## src/rtl/encoder_pkg.sv

```systemverilog
// Shared encoder types: ping-pong bank states and bank identifiers.
package encoder_pkg;

  typedef enum logic [1:0] {
    BUF_EMPTY    = 2'd0,
    BUF_FILLING  = 2'd1,
    BUF_FULL     = 2'd2,
    BUF_DRAINING = 2'd3
  } buf_state_e;

  localparam logic PP_PING = 1'b0;
  localparam logic PP_PONG = 1'b1;

  function automatic logic buf_writable(buf_state_e s);
    return (s == BUF_EMPTY) || (s == BUF_FILLING);
  endfunction

  function automatic logic buf_readable(buf_state_e s);
    return (s == BUF_FULL) || (s == BUF_DRAINING);
  endfunction

endpackage

```

## src/rtl/pingpong_ctrl_delay.sv

```systemverilog
// LATENCY-stage shift register with synchronous flush; aligns read-issue tags
// with the bank read pipeline.
module pp_delay_line #(
  parameter int WIDTH   = 1,
  parameter int LATENCY = 1
) (
  input  logic             clk,
  input  logic             rst_n,
  input  logic             flush,
  input  logic [WIDTH-1:0] d,
  output logic [WIDTH-1:0] q
);

  logic [WIDTH-1:0] stage_q [LATENCY];

  // NOTE: every stage is reset; these are a few control flops, not a data RAM.
  always_ff @(posedge clk or negedge rst_n) begin
    if (!rst_n) begin
      for (int i = 0; i < LATENCY; i++) stage_q[i] <= '0;
    end else if (flush) begin
      for (int i = 0; i < LATENCY; i++) stage_q[i] <= '0;
    end else begin
      stage_q[0] <= d;
      for (int i = 1; i < LATENCY; i++) stage_q[i] <= stage_q[i-1];
    end
  end

  assign q = stage_q[LATENCY-1];

endmodule

```

## src/rtl/pingpong_ctrl.sv

```systemverilog
// Ping-pong bank sequencer: fills one bank while the other drains, frames in
// write order, with read valid/select/last aligned to the bank read latency.
module pingpong_ctrl
  import encoder_pkg::*;
#(
  parameter int ADDR_WIDTH = 10,
  parameter int FRAME_LEN  = 1024,
  parameter int BANK_NUM   = 8,
  parameter int LATENCY    = 1
) (
  input  logic                  clk,
  input  logic                  rst_n,
  input  logic                  clear_i,
  input  logic                  wr_valid_i,
  output logic                  wr_ready_o,
  output logic [BANK_NUM-1:0]   ping_wen_o,
  output logic [BANK_NUM-1:0]   pong_wen_o,
  output logic [ADDR_WIDTH-1:0] waddr_o,
  input  logic                  rd_req_i,
  output logic [ADDR_WIDTH-1:0] raddr_o,
  output logic                  rd_valid_o,
  output logic                  rd_sel_o,
  output logic                  rd_last_o,
  output logic [1:0]            full_cnt_o
);

  localparam logic [ADDR_WIDTH-1:0] LAST_ADDR = ADDR_WIDTH'(FRAME_LEN - 1);

  buf_state_e [1:0]      state_q, state_d;
  logic                  wbuf_q, rbuf_q;
  logic [ADDR_WIDTH-1:0] wcnt_q, rcnt_q, raddr_q;
  logic [1:0]            full_cnt_q;
  logic                  wr_fire, rd_issue, fill_done, drain_done;
  logic [2:0]            dly_q;

  // Write and read target different banks by construction: a bank is either
  // writable or readable, never both.
  // NOTE: defaults first so no path leaves a signal unassigned (no latch).
  always_comb begin
    state_d    = state_q;
    wr_ready_o = buf_writable(state_q[wbuf_q]);
    wr_fire    = wr_valid_i & wr_ready_o;
    rd_issue   = rd_req_i & buf_readable(state_q[rbuf_q]);
    fill_done  = wr_fire && (wcnt_q == LAST_ADDR);
    drain_done = rd_issue && (rcnt_q == LAST_ADDR);
    if (wr_fire)  state_d[wbuf_q] = fill_done  ? BUF_FULL  : BUF_FILLING;
    if (rd_issue) state_d[rbuf_q] = drain_done ? BUF_EMPTY : BUF_DRAINING;
  end

  assign ping_wen_o = {BANK_NUM{wr_fire && (wbuf_q == PP_PING)}};
  assign pong_wen_o = {BANK_NUM{wr_fire && (wbuf_q == PP_PONG)}};
  assign waddr_o    = wcnt_q;
  assign raddr_o    = rd_issue ? rcnt_q : raddr_q;
  assign full_cnt_o = full_cnt_q;

  // NOTE: state uses <= so every flop samples pre-edge values of the others.
  always_ff @(posedge clk or negedge rst_n) begin
    if (!rst_n) begin
      state_q    <= {BUF_EMPTY, BUF_EMPTY};
      wbuf_q     <= PP_PING;
      rbuf_q     <= PP_PING;
      wcnt_q     <= '0;
      rcnt_q     <= '0;
      raddr_q    <= '0;
      full_cnt_q <= '0;
    end else if (clear_i) begin
      state_q    <= {BUF_EMPTY, BUF_EMPTY};
      wbuf_q     <= PP_PING;
      rbuf_q     <= PP_PING;
      wcnt_q     <= '0;
      rcnt_q     <= '0;
      raddr_q    <= '0;
      full_cnt_q <= '0;
    end else begin
      state_q <= state_d;
      if (fill_done) begin
        wcnt_q <= '0;
        wbuf_q <= ~wbuf_q;
      end else if (wr_fire) begin
        wcnt_q <= wcnt_q + ADDR_WIDTH'(1);
      end
      if (rd_issue) raddr_q <= rcnt_q;
      if (drain_done) begin
        rcnt_q <= '0;
        rbuf_q <= ~rbuf_q;
      end else if (rd_issue) begin
        rcnt_q <= rcnt_q + ADDR_WIDTH'(1);
      end
      full_cnt_q <= full_cnt_q + 2'(fill_done) - 2'(drain_done);
    end
  end

  pp_delay_line #(.WIDTH(3), .LATENCY(LATENCY)) u_align (
    .clk   (clk),
    .rst_n (rst_n),
    .flush (clear_i),
    .d     ({rd_issue, rbuf_q, drain_done}),
    .q     (dly_q)
  );

  assign {rd_valid_o, rd_sel_o, rd_last_o} = dly_q;

endmodule

```

## config.mk

```make
export PLATFORM = ihp-sg13g2
export DESIGN_NAME = pingpong_ctrl
export DESIGN_NICKNAME = d
export VERILOG_FILES = /design/src/rtl/encoder_pkg.sv /design/src/rtl/pingpong_ctrl_delay.sv /design/src/rtl/pingpong_ctrl.sv
export SDC_FILE = /design/constraint.sdc
export NUM_CORES = 1
export LEC_CHECK = 0
export BUFFER_PORTS_ARGS = -buffer_cell sg13g2_buf_4
export CAP_MARGIN = 20
export CORE_ASPECT_RATIO = 1.75
export CORE_MARGIN = 22
export CORE_UTILIZATION = 47
export CTS_CLUSTER_DIAMETER = 100
export DETAILED_ROUTE_END_ITERATION = 10
export MAX_ROUTING_LAYER = Metal4
export PLACE_DENSITY = 0.77
export SLEW_MARGIN = 30
export SYNTH_ARGS = -nofsm -noshare
export SYNTH_HDL_FRONTEND = slang
export SYNTH_SLANG_ARGS = --single-unit
```

## constraint.sdc

```tcl
create_clock -name clk -period 1.6 [get_ports clk]
set_clock_uncertainty 0.05 [all_clocks]
set_input_delay 0.32 -clock clk [delete_from_list [all_inputs] [get_ports clk]]
set_output_delay 0.32 -clock clk [all_outputs]
set_load 0.1 [all_outputs]
```

==> results.tsv, run 1 <==
metric	value	unit
status	finished clean	
fin crit share	0.953	
initial core utilization	0.475	
minimum clock period	1520	ps
Final Max Slew Viols	0	
total power	1.87	mW
GR peak layer	Metal2	
maximum root-to-sink buffer count	2	
largest net degree at the start of global routing	9	
Port Buffers	46	
grt Metal2 use	0.155	
antenna-violating nets left	0	
Fill cells	406	
detailed-route via count	1421	
Gate Count Post-Synth	194	
worst-path maximum fanout	8	
ys flop type	dfrbpq_1	
final net count	249	
Multi-input gate area	1390	um^2
cts bufs inserted	9	
full die area	17300	um^2
initial antenna violation count	0	
final setup violation count	0	
fin area	4290	um^2
max-fanout violation count	0	
leakage power	218	nW
Die X	109	um
CP Launch Type	flop	
Cell Area, Synth	3520	um^2
max_cap viols	0	
worst hold slack	249	ps
DRT Pass-1 Iters	4	
area occupied by registers	1910	um^2
pre-CTS setup slack	177	ps
num ports	47	
CTS Sinks	39	
proportion of layout cells with a drive suffix above 1	0.255	
# DRC	0	
WL/cell	26.8	um
vias in the first global route	1478	
Die Y	158	um
# H-tree levels	3	
P&R area growth vs syn	22.1	%
Cell variety after synth	24	
DR iter-0 viols	72	
Total GRT Usage	0.0759	
Util after Layout	0.580	
critical path capture point type	output port	
HPWL Detailed	5140	um
R2R setup slack	250	ps
Syn Nets	199	
crit path DAT	1150	ps
clock latency on the worst-skew pair	220	ps
setup ws final	75.7	ps
Slew headroom	0.899	
measured slew at the worst slew-check pin	252	ps
Achievable Freq	656	MHz
Synth warnings	1	
# rows	30	
core area	7400	um^2
first-pass GRT wire length	10000	um
num tapcells	0	
Seq/Total Area, Yosys	0.543	
total congestion overflow	0	
clock slew at reported path FFs	40	ps
commonest non-fill, non-tap cell in the layout	buf_4	
VDD IR max	0.00575	V
Hold Path Class	input pin to async pin	
GR Layer Usage Metal4	0	
syn_area_per_cell	18.1	um^2
CTS tree	done	
DP Area	4130	um^2
Crit Path Class	flop to output port	
pwr dens	436	nW/um^2
Metal3 Use GR	0.0738	
RSZ-0062 raised after global routing	false	
diode count	0	
Vias/cell	5.85	
CTS Hold Bufs	0	
Critical Path RT	1230	ps
GP Congestion	0.699	
final wirelength	6500	um
most frequent cells in the layout	buf_4, dfrbpq_1, nor2_1, and2_1, xor2_1	
count of final hold-check violations	0	
clk root buf	buf_4	
Yosys reg bits	39	
==> path summary, 6_finish.rpt <==
kind | from | to | depth (start not counted)
setup / recovery | rbuf_q$_DFFE_PN0P_ | raddr_o[9] | 5
hold / removal | rst_n | raddr_q[2]$_DFF_PN0_ | 1
setup reg to reg | wbuf_q$_DFFE_PN0P_ | waddr_o[8]$_DFFE_PN0P_ | 6
hold reg to reg | waddr_o[9]$_DFFE_PN0P_ | waddr_o[9]$_DFFE_PN0P_ | 2
max in group asynchronous | rst_n | state_q[1]$_DFF_PN0_ | 2
min in group clk | waddr_o[9]$_DFFE_PN0P_ | waddr_o[9]$_DFFE_PN0P_ | 2
==> final cells by class <==
type	count	area share
multi-input cells	126	0.324
clock buffers	9	0.0304
flip-flops and latches	39	0.445
repair buffers	62	0.189
clock inverters	1	0.00127
inverters	6	0.0106
==> worst max-delay path, cell delays in order, from the launching register on <==
cell and delay [ps]:
dfrbpq_1 210, mux2_2 220, nand2_2 80, buf_8 100, mux2_1 170, buf_4 150
==> synthesized netlist by cell type (all sizes together) (4+ instances only) <==
| cell type | number | area share |
|---|---|---|
| o21ai | 4 | 0.010 |
| buf | 23 | 0.055 |
| nand3 | 5 | 0.013 |
| nor2 | 29 | 0.060 |
| dfrbpq | 39 | 0.54 |
| and2 | 20 | 0.052 |
| inv | 6 | 0.0093 |
| mux2 | 13 | 0.067 |
| xnor2 | 6 | 0.025 |
| nand2 | 5 | 0.010 |
| and3 | 4 | 0.014 |
| xor2 | 16 | 0.066 |
| nand4 | 12 | 0.037 |
==> per-layer routing <==
layer | vias up | routed length (um)
Metal1 | 762 | -
Metal2 | 624 | 3710
Metal3 | 35 | 2520
Metal4 | 0 | 274
Metal5 | - | 0
==> timing repair <==
item / in CTS / in global routing
gates resized for setup: 3 / 2
setup buffers: 0 / 0
setup endpoints to repair: 8 / 7
==> registers in the layout, summed over array words and instances (netlist names) <==
register	count
wbuf_q	1
state_q	2
rbuf_q	1
u_align.q	3
rcnt_q	10
waddr_o	10
raddr_q	10
full_cnt_o	2
==> where the power goes <==
group          internal, mW  switching, mW
sequential             1.32        0.00539
clock                 0.208          0.205
combinational        0.0331         0.0980
total                  1.56          0.308
==> stage by stage <==
step | std cells | TNS [ps]
3_5_place_dp | 233 | 0
6_report | 243 | 0
2_1_floorplan | 194 | -689
5_1_grt | 243 | 0
3_3_place_gp | 233 | 0
4_1_cts | 243 | 0
==> logic make-up (layout without fill, tap and decap cells) <==
group	after synthesis	after routing	share of synthesized area
buffers and inverters	29	78	0.0645
DFF	39	39	0.543
xor gates and xnor gates	22	22	0.0908
muxes	13	13	0.0671
AOI/OAI and AO/OA	7	7	0.0191
and+or+nand+nor	84	84	0.215
(Power assumes the default switching activity.)
==> run 2: changes to the inputs <==
- REMOVE_ABC_BUFFERS: default -> 1
==> results.tsv, run 2 (synthesis results as in run 1) <==
metric	value	unit
max-fanout violation count	0	
Die Y	158	um
Port Buffers	46	
initial core utilization	0.475	
# H-tree levels	3	
leakage power	223	nW
CP peak stage delay	220	ps
Vias/cell	5.82	
antenna-violating nets left	0	
WL Metal3	2720	um
clock slew at reported path FFs	40	ps
Total GRT Usage	0.0765	
num ports	47	
WL/cell	26.4	um
Routed Metal2 length	3680	um
first-pass GRT wire length	10100	um
fin crit share	0.952	
fin cells	245	
worst-path maximum fanout	5	
CTS Sinks	39	
RSZ-0062 raised after global routing	false	
Slew headroom	0.893	
measured slew at the worst slew-check pin	268	ps
Inst Count DP	234	
minimum clock period	1520	ps
full die area	17300	um^2
final net count	251	
pwr dens	435	nW/um^2
final setup violation count	0	
core area	7400	um^2
status	finished clean	
cts bufs inserted	9	
crit path max-delay cell type	mux2_2	
diode count	0	
crit path DAT	1150	ps
vias in the first global route	1491	
# DRC	0	
Die X	109	um
DP Area	4120	um^2
largest net degree at the start of global routing	9	
detailed-route via count	1427	
Achievable Freq	657	MHz
CP Launch Type	flop	
DRT Pass-1 Iters	4	
Crit Path Class	flop to output port	
commonest non-fill, non-tap cell in the layout	buf_4	
HPWL Detailed	5090	um
critical path capture point type	output port	
count of final hold-check violations	0	
DR iter-0 viols	90	
VDD IR max	0.00447	V
Final Max Slew Viols	0	
CTS tree	done	
maximum root-to-sink buffer count	2	
most frequent CP cell	buf_4	
total congestion overflow	0	
fin area	4340	um^2
proportion of layout cells with a drive suffix above 1	0.261	
crit-path cells	mux2_2 > nand2_2 > buf_4 > mux2_1 > buf_4	
Util after Layout	0.586	
Critical Path RT	1230	ps
final wirelength	6480	um
most frequent cells in the layout	buf_4, dfrbpq_1, nor2_1, and2_1, xor2_1	
Setup TNS Final	0	ps
GP Congestion	0.710	
CTS Hold Bufs	0	
P&R area growth vs syn	23.3	%
Hold Path Class	input pin to flop	
initial antenna violation count	0	
clk root buf	buf_4	
clock latency on the worst-skew pair	230	ps
num tapcells	0	
WL Metal4	74	um
# rows	30	
max_cap viols	0	
-- run 2: cell count changes in the layout (fill, tap and decap cells not counted), sizes merged --
cell  delta
buf      +2
-- run 2: per-layer routing --
layer | part of all wire | global-route usage
Metal5 | 0 | -
Metal4 | 0.011 | 0
Metal3 | 0.42 | 0.0779
Metal2 | 0.57 | 0.151
-- run 2: worst paths after layout --
path                                 startpoint                      to  slack [ps]  cells after the start
max                          rbuf_q$_DFFE_PN0P_              raddr_o[9]          80                      5
max reg2reg                  wbuf_q$_DFFE_PN0P_  waddr_o[3]$_DFFE_PN0P_         320                      6
max in group asynchronous                 rst_n   rcnt_q[3]$_DFFE_PN0P_         910                      3
min reg2reg                state_q[1]$_DFF_PN0_    state_q[1]$_DFF_PN0_         280                      2
min in group asynchronous                 rst_n  waddr_o[2]$_DFFE_PN0P_         250                      1
min                                     clear_i    state_q[3]$_DFF_PN0_         200                      2
-- run 2: stage by stage --
stage	hold WS, ps	worst slack, ps	power [mW]
5_1_grt	189	14.7	1.93
3_5_place_dp	268	150	1.48
4_1_cts	193	0.338	1.89
2_1_floorplan	237	-6850	1.42
3_3_place_gp	251	180	1.47
6_report	199	77.1	1.88
-- run 2: report_power, final --
part | total, mW | internal (mW) | switching (mW)
logic | 0.129 | 0.0327 | 0.0967
registers | 1.33 | 1.32 | 0.00555
clock network | 0.427 | 0.208 | 0.219
-- run 2: layout make-up --
cell class | count | area, um^2
multi-input cells | 126 | 1380
repair buffers | 64 | 873
clock inverters | 1 | 5.44
clock buffers | 9 | 131
fillers | 384 | 3070
inverters | 6 | 32.7
flip-flops and latches | 39 | 1910
-- run 2: timing repair --
item / in CTS / in global routing
endpoints found under the setup margin: 7 / 7
setup buffers: 0 / 1
resized for setup: 6 / 5
pin swaps: 0 / 1
cloned: 0 / 0
-- run 2: worst max-delay path: cells and delay by family, from the launching register on --
kind	cells	cell delay [ps]
buffers and inverters	2	260
muxes	2	390
DFF	1	210
and+or+nand+nor	1	60
==> run 3: changes to the inputs <==
==> constraint.sdc (replaced) <==
create_clock -name clk -period 1.6 [get_ports clk]
set_clock_uncertainty 0.05 [all_clocks]
set_input_delay 0.08 -clock clk [delete_from_list [all_inputs] [get_ports clk]]
set_output_delay 0.08 -clock clk [all_outputs]
set_load 0.1 [all_outputs]
==> results.tsv, run 3 (synthesis results as in run 1) <==
metric	value	unit
Total GRT Usage	0.0754	
Die Y	158	um
# H-tree levels	3	
Slew headroom	0.846	
DP Area	4100	um^2
fin area	4270	um^2
detailed-route via count	1412	
clock latency on the worst-skew pair	230	ps
Vias/cell	5.79	
first-pass GRT wire length	10000	um
# DRC	0	
max-fanout violation count	0	
cts bufs inserted	9	
VDD IR max	0.00290	V
commonest non-fill, non-tap cell in the layout	buf_4	
# rows	30	
core area	7400	um^2
GP Congestion	0.714	
critical path capture point type	output port	
diode count	0	
vias in the first global route	1492	
final net count	250	
HPWL Detailed	4940	um
Critical Path RT	1470	ps
maximum root-to-sink buffer count	2	
pre-CTS setup slack	271	ps
max_cap viols	0	
measured slew at the worst slew-check pin	387	ps
initial core utilization	0.475	
RSZ-0062 raised after global routing	false	
CTS resizes	0	
full die area	17300	um^2
final wirelength	6310	um
CP Launch Type	flop	
worst hold slack	73.8	ps
leakage power	220	nW
minimum clock period	1470	ps
Inst Count DP	232	
Die X	109	um
crit path DAT	1340	ps
count of final hold-check violations	0	
Crit Path Class	flop to output port	
DRT Pass-1 Iters	4	
clk root buf	buf_4	
largest net degree at the start of global routing	9	
clock slew at reported path FFs	40	ps
fin cells	244	
Final Max Slew Viols	0	
setup ws final	126	ps
Port Buffers	46	
total power	1.88	mW
most frequent cells in the layout	buf_4, dfrbpq_1, nor2_1, and2_1, xor2_1	
pwr dens	440	nW/um^2
total congestion overflow	0	
antenna-violating nets left	0	
num ports	47	
initial antenna violation count	0	
proportion of layout cells with a drive suffix above 1	0.242	
fin crit share	0.921	
final setup violation count	0	
DR iter-0 viols	59	
CTS Sinks	39	
num tapcells	0	
WL/cell	25.8	um
worst-path maximum fanout	7	
Achievable Freq	679	MHz
status	finished clean	
P&R area growth vs syn	21.5	%
Hold Path Class	input pin to flop	
CTS tree	done	
==> run 3: changes by cell type in the layout (fill, tap and decap cells not counted), sizes merged <==
cell,change
buf,-3
dlygate4sd3,+2
==> run 3: path summary, 6_finish.rpt <==
kind / startpoint / endpoint / slack (ps) / depth (start not counted)
min in group asynchronous: rst_n / rcnt_q[6]$_DFFE_PN0P_ / 360 / 2
max in group asynchronous: rst_n / full_cnt_o[1]$_DFF_PN0_ / 680 / 4
setup / recovery: rbuf_q$_DFFE_PN0P_ / raddr_o[6] / 130 / 5
hold / removal: rd_req_i / u_align.q[2]$_DFF_PN0_ / 70 / 3
hold reg to reg: state_q[1]$_DFF_PN0_ / state_q[1]$_DFF_PN0_ / 280 / 2
setup reg to reg: wbuf_q$_DFFE_PN0P_ / waddr_o[2]$_DFFE_PN0P_ / 240 / 6
==> run 3: cell type report <==
| cell class | instances | area [um^2] |
|---|---|---|
| Fill cell | 406 | 3130 |
| Clock inverter | 1 | 5.44 |
| Inverter | 6 | 32.7 |
| Clock buffer | 9 | 131 |
| Timing Repair Buffer | 63 | 813 |
| Multi-Input combinational cell | 126 | 1380 |
| Sequential cell | 39 | 1910 |
==> run 3: what timing repair did <==
| action | CTS | global route |
|---|---|---|
| endpoints found under the setup margin | 0 | 0 |
| hold endpoints to repair | 5 | 0 |
| setup buffers | 0 | 0 |
| hold buffers | 2 | 0 |
==> run 3: where the power goes <==
part / switching, mW / internal, mW
sequential: 0.00515 / 1.32
combinational: 0.0978 / 0.0350
clock: 0.209 / 0.208
==> run 3: worst max-delay path, stage by stage (launching register included) <==
cell and delay, ps:
dfrbpq_1 200, mux2_1 190, nand2_1 190, buf_2 190, mux2_1 170, buf_4 170
==> run 3: stage by stage <==
| stage | TNS (ps) | util |
|---|---|---|
| finish | 0 | 0.577 |
| global placement | 0 | 0.554 |
| global route | 0 | 0.577 |
| floorplan | -61740 | - |
| CTS | 0 | 0.577 |
| detailed placement | 0 | 0.554 |
==> run 3: routing by layer <==
layer | global-route usage | wire length [um] | up-vias | share of wire
Metal5 | - | 0 | - | 0
Metal4 | 0 | 117 | 0 | 0.019
Metal3 | 0.0790 | 2640 | 18 | 0.42
Metal2 | 0.146 | 3550 | 636 | 0.56
Metal1 | - | - | 758 | -
